[src/rtl/mux_result_skid_buffer.sv]
// -----------------------------------------------------------------------------
// mux_result_skid_buffer
//
// Two-entry registered skid buffer placed directly after the 32-bit 2:1
// operand mux. It captures the mux result under a valid/ready handshake and
// presents it with a registered output at full throughput. Because in_ready is
// a register, there is no combinational path from out_ready back into the
// mux-select logic.
//
// Ports:
//   clk        - rising-edge clock
//   reset      - synchronous, active-high reset
//   in_data    - mux result (WIDTH bits)
//   in_valid   - in_data is valid this cycle
//   in_ready   - buffer can accept (registered)
//   out_data   - head-of-buffer data (registered)
//   out_valid  - out_data is valid (registered)
//   out_ready  - consumer accepts out_data
//   count      - occupancy, 0..2 (registered)
//   xfer_count - number of output transfers, modulo 2^CNT_WIDTH
// -----------------------------------------------------------------------------
module mux_result_skid_buffer #(
    parameter int WIDTH     = 32,
    parameter int CNT_WIDTH = 16
) (
    input  logic                 clk,
    input  logic                 reset,
    input  logic [WIDTH-1:0]     in_data,
    input  logic                 in_valid,
    output logic                 in_ready,
    output logic [WIDTH-1:0]     out_data,
    output logic                 out_valid,
    input  logic                 out_ready,
    output logic [1:0]           count,
    output logic [CNT_WIDTH-1:0] xfer_count
);

    typedef enum logic [1:0] {
        ST_EMPTY = 2'd0,
        ST_BUSY  = 2'd1,
        ST_FULL  = 2'd2
    } state_t;

    localparam logic [CNT_WIDTH-1:0] CNT_ONE = {{(CNT_WIDTH-1){1'b0}}, 1'b1};

    state_t                 state_r;
    logic [WIDTH-1:0]       main_r;
    logic [WIDTH-1:0]       skid_r;
    logic                   in_ready_r;
    logic                   out_valid_r;
    logic [1:0]             count_r;
    logic [CNT_WIDTH-1:0]   xfer_count_r;

    logic                   accept_s;
    logic                   emit_s;

    // Handshake events; both qualify only on registered state.
    always_comb begin
        accept_s = in_valid && in_ready_r;
        emit_s   = out_valid_r && out_ready;
    end

    // Buffer FSM: state, storage and all handshake outputs are updated together
    // so that in_ready/out_valid/count are registered and always consistent.
    always_ff @(posedge clk) begin
        if (reset) begin
            state_r      <= ST_EMPTY;
            main_r       <= {WIDTH{1'b0}};
            skid_r       <= {WIDTH{1'b0}};
            in_ready_r   <= 1'b1;
            out_valid_r  <= 1'b0;
            count_r      <= 2'd0;
            xfer_count_r <= {CNT_WIDTH{1'b0}};
        end else begin
            if (emit_s) begin
                xfer_count_r <= xfer_count_r + CNT_ONE;
            end else begin
                xfer_count_r <= xfer_count_r;
            end

            case (state_r)
                ST_EMPTY: begin
                    // out_valid is low here, so out_ready has no effect.
                    if (accept_s) begin
                        main_r      <= in_data;
                        state_r     <= ST_BUSY;
                        in_ready_r  <= 1'b1;
                        out_valid_r <= 1'b1;
                        count_r     <= 2'd1;
                    end else begin
                        state_r     <= ST_EMPTY;
                    end
                end

                ST_BUSY: begin
                    if (accept_s && emit_s) begin
                        // Head leaves while the new word takes its place.
                        main_r      <= in_data;
                        state_r     <= ST_BUSY;
                    end else if (accept_s) begin
                        // Consumer stalled: park the word in the skid slot
                        // and close the input on the next cycle.
                        skid_r      <= in_data;
                        state_r     <= ST_FULL;
                        in_ready_r  <= 1'b0;
                        count_r     <= 2'd2;
                    end else if (emit_s) begin
                        state_r     <= ST_EMPTY;
                        out_valid_r <= 1'b0;
                        count_r     <= 2'd0;
                    end else begin
                        state_r     <= ST_BUSY;
                    end
                end

                ST_FULL: begin
                    // in_ready is low, so only an emit can change state.
                    if (emit_s) begin
                        main_r      <= skid_r;
                        state_r     <= ST_BUSY;
                        in_ready_r  <= 1'b1;
                        count_r     <= 2'd1;
                    end else begin
                        state_r     <= ST_FULL;
                    end
                end

                default: begin
                    // Unreachable encoding: recover to a clean empty buffer.
                    state_r     <= ST_EMPTY;
                    main_r      <= {WIDTH{1'b0}};
                    skid_r      <= {WIDTH{1'b0}};
                    in_ready_r  <= 1'b1;
                    out_valid_r <= 1'b0;
                    count_r     <= 2'd0;
                end
            endcase
        end
    end

    // Outputs come straight from registers.
    always_comb begin
        in_ready   = in_ready_r;
        out_valid  = out_valid_r;
        out_data   = main_r;
        count      = count_r;
        xfer_count = xfer_count_r;
    end

endmodule

[config.mk]
export PLATFORM = ihp-sg13g2
export DESIGN_NAME = mux_result_skid_buffer
export DESIGN_NICKNAME = d
export VERILOG_FILES = /design/src/rtl/mux_result_skid_buffer.sv
export SDC_FILE = /design/constraint.sdc
export NUM_CORES = 1
export LEC_CHECK = 0
export BUFFER_PORTS_ARGS = -buffer_cell sg13g2_buf_2
export CAP_MARGIN = 20
export CORE_ASPECT_RATIO = 0.75
export CORE_UTILIZATION = 61
export CTS_CLUSTER_DIAMETER = 50
export DETAILED_ROUTE_END_ITERATION = 10
export MAX_ROUTING_LAYER = Metal4
export PLACE_DENSITY_LB_ADDON = 0.05
export SLEW_MARGIN = 20
export SYNTH_ARGS = -nofsm -noshare
export SYNTH_HDL_FRONTEND = slang
export SYNTH_SLANG_ARGS = --single-unit
export TNS_END_PERCENT = 20
[constraint.sdc]
create_clock -name clk -period 1.6 [get_ports clk]
set_input_delay 0.24 -clock clk [delete_from_list [all_inputs] [get_ports clk]]
set_output_delay 0.24 -clock clk [all_outputs]
set_load 0.01 [all_outputs]
==> results.txt, run 1 <==
Violated checks: max-fanout violations
Power density normalized to cell area: 504 nW/um^2
Final setup violation count: 0
Number of buffers added to fix hold violations after cts: 0
Most common cell after layout, fill and taps aside: buf_2
Number of warning messages in the yosys log: 1
Die X-Extent: 171 um
Final count of pins violating max slew: 0
DRT Metal2 WL: 8.92 mm
Depth of the worst hold-timing path: 3
Root Driver: buf_4
Number of antenna violations at the first check in global routing: 0
VDD IR-drop max: 5.49 mV
Largest incremental delay on the critical path: 0.25 ns
Metal4 WL: 804 um
Post-synthesis share of cell area spent on and, or, nand and nor gates: 24.4%
Synth area leaders: dfrbpq_1, o21ai_1, a21oi_1
Share of the clock period used by the worst path after layout: 84.7%
Full die area: 23500 um^2
Setup Fix Bufs, Post-CTS: 0
Count of buffer and inverter cells on the critical path: 2
Clock transition at the register clock pins on the worst setup and hold paths after CTS: 0.04 ns
First-pass GRT wire length: 28.5 mm
Worst setup path category: flip-flop to flip-flop
Period minus WS final: 1.36 ns
Hold Path End: skid_r[9]$_SDFFE_PP0P_
Crit path DAT: 1.58 ns
Library cells used by synthesis: 36
Synthesized-area fraction occupied by xor and xnor cells: 2.05%
Total of cells resized after clock tree synthesis: 0
Setup WS pre-CTS: 0.197 ns
CP delay by family, top: simple AND/OR/NAND/NOR gates
Number of global-route vias before repair: 4526
Syn Inst Count: 509
Number of max-cap violations: 0
Unrepaired setup endpoints after global routing: no
Main combinational cell family by area after synthesis: simple AND/OR/NAND/NOR gates
Synthesis-stage register bit count: 86
DR vias/cell: 5.99
Worst-skew pair later-pin latency: 0.34 ns
Detailed-router iteration count before antenna repair: 5
Vias post-DR: 4394
CTS tree: built
Maximum number of pins on one net before global-route repair: 17
Slack of the critical path: 0.245 ns
Logic depth of the worst register-to-register path: 6
Routed wire length per instance: 24.2 um
Cts bufs inserted: 17
Hold_sp: in_data[9]
Cell Count, Final, Fillers Out: 733
Total Wirelength: 17.7 mm
Post-placement cell count: 706
Share of final-layout standard cells stronger than drive strength 1: 18.6%
Clock Sinks: 86
Initial standard-cell utilization of the core: 63.8%
Post-synthesis cell type with the largest combined area: dfrbpq_1
Area of the core: 13400 um^2
Share of the synthesized area in compound gates (AO/OA/AOI/OAI): 15.7%
Layout Area Growth over Synthesis: 21.8%
Die boundary height: 137 um
Maximum net fanout on the critical path: 7
Number of rows created at floorplan: 26
Setup clock skew after layout: 0.00432 ns
Leading cell types in the layout, fill and taps excluded: buf_2, dfrbpq_1, tiehi
R2r startpoint: state_r[1]$_SDFF_PP0_
Global routing usage summed across all routing layers: 14.2%
Synthesized cell area: 8510 um^2
CTS HTree Levels: 4
Remaining DRCs: 0
I/O pin total: 88
Setup TNS: 0 ns
Launching element type of the critical path: flip-flop
Post-layout nets: 761
Result of the run: complete, but fails checks
Top cell type's share of synthesized area: 49.5%
Headroom to the max-slew limit: 83.1%
Transition time at the pin with the least slew margin: 0.423 ns
Mux share of post-synthesis cell area: 0.426%
Required time of the worst setup path: 1.82 ns
Number of endpoints with negative hold slack in the final report: 0
Total half-perimeter wirelength after legalization and detailed placement: 13.8 mm
Cell with the biggest individual delay on the critical path: dfrbpq_1
Number of diodes: 0
P_leak: 246 nW
Worst path cell trace: nand2b_1 > a21oi_2 > buf_1 > buf_1 > nor4_1 > nand2b_1
Fmax: 0.738 GHz
Post-detailed-route count of antenna-violating nets: 0
Pins over their fanout limit: 1
Path class of the lowest-slack min-delay path: primary input to flip-flop
Register-to-register setup slack: 0.24 ns
Iteration-0 DRC Markers: 297
Number of buffers added on ports: 87
Sequential fraction of the synthesis area: 49.5%
Tap cells: 0
Capturing element type of the critical path: flip-flop
Post-synthesis area per instance: 16.7 um^2
Buffers from clock root to sink, at most: 2
Final RePlAce weighted congestion: 0.623
R2R Path End: out_data[21]$_SDFFE_PP0P_
Wire length on Metal3: 8.00 mm
Total congestion overflow: 0
[layer usage]
metal   track usage [%]  part of all wire (%)
Metal5                -                     0
Metal4            0.582                   4.5
Metal3             16.0                    45
Metal2             25.4                    50
[worst max path at each step]
stage / start / to / slack, ns / cells after the start
final: state_r[1]$_SDFF_PP0_ / out_data[21]$_SDFFE_PP0P_ / 0.24 / 6
after global routing: out_valid$_SDFFE_PP0P_ / xfer_count[9]$_SDFFE_PP0P_ / 0.12 / 6
after CTS: state_r[1]$_SDFF_PP0_ / out_data[21]$_SDFFE_PP0P_ / 0.25 / 6
after detailed placement: out_ready / out_data[21]$_SDFFE_PP0P_ / 0.20 / 7
after global placement: out_ready / xfer_count[15]$_SDFFE_PP0P_ / 0.32 / 5
after floorplan: state_r[1]$_SDFF_PP0_ / skid_r[10]$_SDFFE_PP0P_ / 0.57 / 7
[logic make-up after synthesis]
family	count (synthesis)
DFF	86
AOI/OAI and AO/OA	134
muxes	2
xor gates and xnor gates	12
other	1
and+or+nand+nor	212
buffers and inverters	62
[worst register-to-register path, delay by kind of cell (launching register included)]
| family | cells | stage delay, ns |
|---|---|---|
| flip-flops | 1 | 0.25 |
| buffers and inverters | 2 | 0.34 |
| AND/OR/NAND/NOR | 3 | 0.50 |
| AO/OA/AOI/OAI | 1 | 0.15 |
[synthesized netlist by cell type]
cell / number
a21oi_2: 12
or2_1: 3
nand2_2: 9
nor2b_1: 35
and3_1: 14
nand2b_2: 1
mux2_1: 2
inv_1: 4
inv_2: 1
xor2_1: 6
buf_16: 1
tiehi: 1
buf_4: 10
dfrbpq_1: 86
nor2_2: 1
o21ai_1: 54
nand2b_1: 21
a22oi_1: 21
nor2_1: 22
buf_1: 26
nor4_2: 1
nand2_1: 15
nand4_1: 25
buf_8: 5
a221oi_1: 2
buf_2: 15
a21oi_1: 42
nor3_2: 2
xnor2_1: 6
nor4_1: 34
nand3b_1: 1
nand3_1: 7
and2_1: 3
a21o_1: 3
nor3_1: 16
and4_1: 2
[state kept, by name, summed over array words and instances, names as in the netlist]
register,count
xfer_count,16
state_r,2
in_ready,1
skid_r,32
count,2
out_data,32
out_valid,1
[metrics by stage]
stage	cell area (um^2)	hold slack (ns)	power [mW]	util [%]
after detailed placement	9920	0.287	3.89	74.3
after global routing	10400	0.0506	5.41	77.6
after global placement	9920	0.280	3.87	74.3
final	10400	0.0812	5.22	77.6
after floorplan	9130	0.279	3.66	-
after CTS	10400	0.0690	5.23	77.6
[report_power, final]
group / switching [mW] / internal (mW)
sequential: 0.0560 / 3.10
clock: 0.572 / 0.773
combinational: 0.445 / 0.277
total: 1.07 / 4.15
[area by class of cell]
type,count,area [um^2]
clock inverters,10,54.4
tie cells,86,624
multi-input cells,360,3630
clock buffers,17,392
repair buffers,169,1420
fillers,585,2980
flip-flops and latches,86,4210
inverters,5,29.0
(Power assumes the default switching activity.)
==> run 2: changes to the inputs <==
Settings changed: ABC_AREA set to 1, CORE_UTILIZATION 61 to 49.
Clock period 1.6 ns to 1.2 ns, I/O delays scaled along.
==> results.txt, run 2 <==
Post-synthesis cell type with the largest combined area: dfrbpq_1
DRT Metal2 WL: 7.57 mm (-15%)
Period minus WS final: 1.31 ns (-0.0404 ns)
Tap cells: 0 (unchanged)
Setup WS pre-CTS: -0.207 ns (-0.404 ns)
Initial standard-cell utilization of the core: 51.4% (-12 points)
Routed wire length per instance: 21.4 um (-11%)
Vias post-DR: 3486 (-21%)
Share of final-layout standard cells stronger than drive strength 1: 24.4% (+5.8 points)
Depth of the worst hold-timing path: 2 (-1)
P_leak: 304 nW (+24%)
Final count of pins violating max slew: 0 (unchanged)
Top cell type's share of synthesized area: 61.0% (+12 points)
Headroom to the max-slew limit: 92.5% (+9.4 points)
Share of the synthesized area in compound gates (AO/OA/AOI/OAI): 21.7% (+5.9 points)
Switching share of power: 24.5% (+3.9 points)
Cell Area, Placed: 8890 um^2 (-10%)
Number of buffers added on ports: 87 (unchanged)
Power, Total: 9.67 mW (+85%)
Pins over their fanout limit: 1 (unchanged)
Synth area leaders: dfrbpq_1, a21oi_1, a22oi_1
Sequential share of power: 53.4% (-7.0 points)
Number of endpoints with negative hold slack in the final report: 0 (unchanged)
Number of diodes: 0 (unchanged)
Post-placement cell count: 616 (-13%)
Transition time at the pin with the least slew margin: 0.188 ns (-0.235 ns)
Number of buffers added to fix hold violations after cts: 0 (unchanged)
Cts bufs inserted: 17 (unchanged)
Detailed-router iteration count before antenna repair: 4 (-1)
Number of warning messages in the yosys log: 1 (unchanged)
Layout Area Growth over Synthesis: 37.4%
Number of max-cap violations: 0 (unchanged)
Switching Power: 2.37 mW (+120%)
I/O pin total: 88 (unchanged)
Die boundary height: 138 um (+0.38%)
Fmax: 0.761 GHz (+3.1%)
First-pass GRT wire length: 22.1 mm (-23%)
Worst setup path category: flip-flop to flip-flop
Final worst hold slack: 0.0158 ns (-0.0654 ns)
Final setup violation count: 6 (+6)
Setup clock skew after layout: 0.00624 ns (+0.00192 ns)
Buffers from clock root to sink, at most: 2 (unchanged)
Crit path DAT: 1.52 ns (-0.06 ns)
Final RePlAce weighted congestion: 0.604 (-2.9%)
Remaining DRCs: 0 (unchanged)
Post-synthesis share of cell area spent on and, or, nand and nor gates: 12.3% (-12 points)
Number of antenna violations at the first check in global routing: 0 (unchanged)
Total congestion overflow: 0 (unchanged)
Logic depth of the worst register-to-register path: 10 (+4)
VDD IR-drop max: 18.4 mV (+240%)
Leading cell types in the layout, fill and taps excluded: buf_2, tiehi, dfrbpq_1
Cell Count, Final, Fillers Out: 652 (-11%)
Launching element type of the critical path: flip-flop
Number of global-route vias before repair: 3658 (-19%)
DR top layer: Metal4
Required time of the worst setup path: 1.41 ns (-0.41 ns)
Most frequent cell after synthesis: dfrbpq_1
Cell internal pwr: 7.30 mW (+76%)
Synthesized-area fraction occupied by xor and xnor cells: 0% (-2.0 points)
Unrepaired setup endpoints after global routing: yes
Comb power frac: 27.5% (+14 points)
Area of all placed cells without fillers: 9490 um^2 (-8.5%)
Register-to-register setup slack: -0.11 ns (-0.36 ns)
CTS HTree Levels: 4 (unchanged)
Top FF cell, synth: dfrbpq_1
Library cells used by synthesis: 20 (-44%)
Slack of the critical path: -0.115 ns (-0.360 ns)
Sequential fraction of the synthesis area: 61.0% (+12 points)
Path class of the lowest-slack min-delay path: primary input to flip-flop
Full die area: 23700 um^2 (+0.78%)
Maximum net fanout on the critical path: 4 (-3)
Share of the clock period used by the worst path after layout: 110% (+25 points)
Total Wirelength: 14.0 mm (-21%)
Post-synthesis area per instance: 17.3 um^2 (+3.2%)
Total half-perimeter wirelength after legalization and detailed placement: 10.7 mm (-22%)
Global routing usage summed across all routing layers: 11.0% (-3.2 points)
Wire length on Metal3: 6.09 mm (-24%)
Power density normalized to cell area: 1020 nW/um^2 (+100%)
Metal4 WL: 327 um (-59%)
Post-layout nets: 675 (-11%)
Clock transition at the register clock pins on the worst setup and hold paths after CTS: 0.04 ns (about the same)
Root Driver: buf_4
DR vias/cell: 5.35 (-11%)
Violated checks: max-fanout violations, negative setup slack
Syn Inst Count: 400 (-21%)
Mux share of post-synthesis cell area: 0% (-0.43 points)
Setup TNS: -0.411 ns (-0.411 ns)
Number of rows created at floorplan: 26 (unchanged)
FILL cells: 652 (+11%)
Commonest cells post-synth: dfrbpq_1, a21oi_1, nor2_1
Clock Sinks: 86 (unchanged)
CTS tree: built
Synthesized cell area: 6910 um^2 (-19%)
Core utilization of the finished layout: 70.6% (-7.1 points)
Synthesis-stage register bit count: 86 (unchanged)
Most common cell after layout, fill and taps aside: buf_2
Iteration-0 DRC Markers: 257 (-13%)
Worst-skew pair later-pin latency: 0.33 ns (about the same)
Area of the core: 13400 um^2 (+0.71%)
Die X-Extent: 172 um (+0.40%)
Main combinational cell family by area after synthesis: compound AO/OA/AOI/OAI gates
Result of the run: complete, but fails checks
Maximum number of pins on one net before global-route repair: 17 (unchanged)
Clk network pwr share: 19.1% (-6.7 points)
Capturing element type of the critical path: flip-flop
Post-detailed-route count of antenna-violating nets: 0 (unchanged)
[run 2: cell count changes after synthesis, sizes merged, moves of 6 or more]
cell and change:
xnor2 -6, nand2b -21, a22oi +25, nor2b -33, and3 -14, buf -29
nand4 -22, xor2 -6, nor2 +35, nand2 -8, inv +20, nor4 -35
[run 2: cells by family (layout without fill, tap and decap cells)]
group | count (synthesis) | count (layout)
AND/OR/NAND/NOR | 104 | 104
AO/OA/AOI/OAI | 156 | 156
flip-flops | 86 | 86
buffers and inverters | 53 | 220
other | 1 | 86
[run 2: power by group through the flow]
stage,combinational [mW],sequential [mW],clock (mW)
CTS,2.63,5.17,1.89
detailed placement,2.57,5.20,0
finish,2.66,5.16,1.85
floorplan,1.07,5.24,0
global route,2.92,5.22,2.02
global placement,2.50,5.18,0
[run 2: cell type report]
type	count	area, um^2	area share (%)
multi-input cells	260	2400	25.3
clock inverters	10	54.4	0.574
clock buffers	22	428	4.51
inverters	25	145	1.53
tie cells	86	624	6.58
flip-flops and latches	86	4210	44.4
repair buffers	163	1630	17.1
[run 2: layer usage]
| metal | track usage (%) | up-vias |
|---|---|---|
| Metal5 | - | - |
| Metal2 | 19.4 | 1551 |
| Metal4 | 0.111 | 0 |
| Metal1 | - | 1880 |
| Metal3 | 12.9 | 55 |
[run 2: worst paths after layout]
path                          startpoint                     endpoint
setup / recovery  out_valid$_SDFFE_PP0P_  xfer_count[14]$_SDFFE_PP0P_
hold / removal                     reset        count[0]$_SDFFE_PP0P_
setup reg to reg  out_valid$_SDFFE_PP0P_  xfer_count[14]$_SDFFE_PP0P_
hold reg to reg    count[1]$_SDFFE_PP0P_        count[1]$_SDFFE_PP0P_
[run 2: critical path, cell delays in order (launching register included)]
cell	delay (ns)
dfrbpq_2	0.19
nand2_2	0.06
nor2_2	0.07
nand4_1	0.14
nor3_2	0.11
nand4_1	0.17
nor3_2	0.15
buf_1	0.11
and2_1	0.10
nor2_1	0.04
nor2_1	0.06
[run 2: timing repair]
item                       in CTS  in global routing
gates cloned                    0                  0
setup buffers                   1                  5
gates resized for setup        10                 18
pin swaps                       3                  5
setup endpoints to repair      13                 69
==> run 3: changes to the inputs <==
Settings changed: TNS_END_PERCENT 20 to not set.
==> results.txt, run 3 (synthesized netlist as in run 2, its figures left out) <==
Result of the run: complete, but fails checks
Violated checks: max-fanout violations, negative setup slack
Tap cells: 0 (unchanged)
Crit path DAT: 1.54 ns (+0.02 ns)
Initial standard-cell utilization of the core: 51.4% (unchanged)
FILL cells: 648 (-0.61%)
Most common cell after layout, fill and taps aside: buf_2
Final RePlAce weighted congestion: 0.597 (-1.2%)
Count of buffer and inverter cells on the critical path: 1 (unchanged)
Switching share of power: 24.7% (+0.17 points)
Cell internal pwr: 7.12 mW (-2.5%)
Transition time at the pin with the least slew margin: 0.216 ns (+0.0287 ns)
VDD IR-drop max: 12.2 mV (-33%)
Number of cells on the critical path: 10 (unchanged)
Sequential share of power: 54.6% (+1.2 points)
Number of endpoints with negative hold slack in the final report: 0 (unchanged)
Total half-perimeter wirelength after legalization and detailed placement: 10.5 mm (-2.4%)
Slack of the critical path: -0.116 ns (-0.00144 ns)
Die boundary height: 138 um (unchanged)
Final count of pins violating max slew: 0 (unchanged)
Die X-Extent: 172 um (unchanged)
Area of all placed cells without fillers: 9540 um^2 (+0.55%)
Cell Area, Placed: 8830 um^2 (-0.73%)
Post-detailed-route count of antenna-violating nets: 0 (unchanged)
Number of diodes: 0 (unchanged)
Iteration-0 DRC Markers: 193 (-25%)
R2r startpoint: xfer_count[1]$_SDFFE_PP0P_
Clock transition at the register clock pins on the worst setup and hold paths after CTS: 0.04 ns (about the same)
Power, Total: 9.45 mW (-2.2%)
Clk network pwr share: 19.5% (+0.4 points)
Launch point of the critical path: xfer_count[1]$_SDFFE_PP0P_
Root Driver: buf_4
Leading cell types in the layout, fill and taps excluded: buf_2, tiehi, dfrbpq_1
End point of the critical path: xfer_count[15]$_SDFFE_PP0P_
Launching element type of the critical path: flip-flop
Required time of the worst setup path: 1.42 ns (about the same)
Number of buffers added on ports: 87 (unchanged)
Capturing element type of the critical path: flip-flop
Unrepaired setup endpoints after global routing: yes
Critical Path Most Common Cell: nand4_1
Area of the core: 13400 um^2 (unchanged)
Full die area: 23700 um^2 (unchanged)
Number of antenna violations at the first check in global routing: 0 (unchanged)
Period minus WS final: 1.32 ns (+0.00144 ns)
Global routing usage summed across all routing layers: 10.8% (-0.15 points)
Register-to-register setup slack: -0.12 ns (about the same)
Post-layout nets: 681 (+0.89%)
First-pass GRT wire length: 21.7 mm (-1.5%)
Layout Area Growth over Synthesis: 38.1%
Share of final-layout standard cells stronger than drive strength 1: 25.1% (+0.69 points)
Detailed-router iteration count before antenna repair: 4 (unchanged)
Combined area of the multi-input logic cells: 2430 um^2 (+1.4%)
Final setup violation count: 7 (+1)
CTS HTree Levels: 4 (unchanged)
Power density normalized to cell area: 991 nW/um^2 (-2.8%)
Share of the clock period used by the worst path after layout: 110% (+0.12 points)
P_leak: 301 nW (-1.3%)
Worst-skew pair later-pin latency: 0.33 ns (about the same)
Number of rows created at floorplan: 26 (unchanged)
CTS tree: built
Switching Power: 2.33 mW (-1.6%)
CP delay by family, top: simple AND/OR/NAND/NOR gates
Path class of the lowest-slack min-delay path: primary input to flip-flop
Logic depth of the worst register-to-register path: 10 (unchanged)
Worst setup path category: flip-flop to flip-flop
Vias post-DR: 3526 (+1.1%)
Setup clock skew after layout: 0.00442 ns (-0.00182 ns)
I/O pin total: 88 (unchanged)
DR vias/cell: 5.36 (+0.23%)
Remaining DRCs: 0 (unchanged)
Routed wire length per instance: 21.1 um (-1.6%)
R2R Path End: xfer_count[15]$_SDFFE_PP0P_
Total congestion overflow: 0 (unchanged)
Number of global-route vias before repair: 3673 (+0.41%)
Pins over their fanout limit: 1 (unchanged)
Clock Sinks: 86 (unchanged)
Total Wirelength: 13.9 mm (-0.72%)
Worst path cell trace: nand2_2 > nor2_2 > nand4_1 > nor3_2 > nand4_1 > nor3_2 > buf_1 > nand4_1 > nand2_1 > nor2b_2
Maximum net fanout on the critical path: 4 (unchanged)
Buffers from clock root to sink, at most: 2 (unchanged)
Headroom to the max-slew limit: 91.4% (-1.1 points)
Maximum number of pins on one net before global-route repair: 17 (unchanged)
Cell with the biggest individual delay on the critical path: dfrbpq_1
Cts bufs inserted: 17 (unchanged)
Area of all sequential standard cells: 4220 um^2 (about the same)
Largest incremental delay on the critical path: 0.19 ns (about the same)
Comb power frac: 25.9% (-1.6 points)
Fmax: 0.760 GHz (-0.11%)
Number of max-cap violations: 0 (unchanged)
[run 3: cell count changes in the layout (fill, tap and decap cells not counted), sizes merged]
cell,delta
buf,+5
dlygate4sd3,+1
[run 3: power by group through the flow]
stage | Sequential [mW] | Combinational [mW] | Clock, mW
finish | 5.16 | 2.45 | 1.85
global route | 5.22 | 2.70 | 2.02
CTS | 5.17 | 2.36 | 1.90
detailed placement | 5.21 | 2.29 | 0
global placement | 5.19 | 2.24 | 0
floorplan | 5.24 | 1.07 | 0
[run 3: worst min path at each step]
stage / start / cells past startpoint / slack [ns] / to
after floorplan: skid_r[0]$_SDFFE_PP0P_ / 2 / 0.29 / skid_r[0]$_SDFFE_PP0P_
after global placement: count[1]$_SDFFE_PP0P_ / 2 / 0.29 / count[1]$_SDFFE_PP0P_
after detailed placement: count[1]$_SDFFE_PP0P_ / 2 / 0.30 / count[1]$_SDFFE_PP0P_
after CTS: in_data[25] / 3 / 0.03 / skid_r[25]$_SDFFE_PP0P_
after global routing: in_data[25] / 3 / 0.02 / skid_r[25]$_SDFFE_PP0P_
final: in_data[25] / 3 / 0.05 / skid_r[25]$_SDFFE_PP0P_
[run 3: repair_timing]
item	CTS	global route
gates resized for setup	10	27
hold endpoints to repair	1	0
hold buffers	1	0
setup buffers	6	4
pin swaps	6	2
endpoints found under the setup margin	30	73
[run 3: area by class of cell]
type | instances | area share, %
clock buffer | 22 | 4.49
multi-input combinational | 260 | 25.5
tie | 86 | 6.54
inverter | 25 | 1.60
timing repair buffer | 169 | 17.2
clock inverter | 10 | 0.570
sequential | 86 | 44.2
[run 3: per-stage QoR]
| stage | std cells | TNS, ns | utilization, % | hold slack [ns] | setup slack (ns) |
|---|---|---|---|---|---|
| 2_1_floorplan | 485 | -0.506 | - | 0.290 | -0.169 |
| 3_3_place_gp | 617 | -1.05 | 65.6 | 0.292 | -0.121 |
| 3_5_place_dp | 617 | -2.51 | 65.6 | 0.301 | -0.169 |
| 4_1_cts | 656 | -0.411 | 70.0 | 0.0325 | -0.113 |
| 5_1_grt | 658 | -4.47 | 71.0 | 0.0226 | -0.268 |
| 6_report | 658 | -0.454 | 71.0 | 0.0504 | -0.116 |
[run 3: layer usage]
| layer | GRT usage [%] | wire length (um) | vias up |
|---|---|---|---|
| Metal5 | - | 0 | - |
| Metal4 | 0.0743 | 291 | 0 |
| Metal3 | 12.9 | 6120 | 60 |
| Metal2 | 19.0 | 7470 | 1569 |
| Metal1 | - | - | 1897 |
[run 3: worst register-to-register path, stage by stage, from the launching register on]
cell and delay [ns]:
dfrbpq_1 0.19, nand2_2 0.06, nor2_2 0.05, nand4_1 0.14, nor3_2 0.12, nand4_1 0.16
nor3_2 0.16, buf_1 0.12, nand4_1 0.11, nand2_1 0.08, nor2b_2 0.03
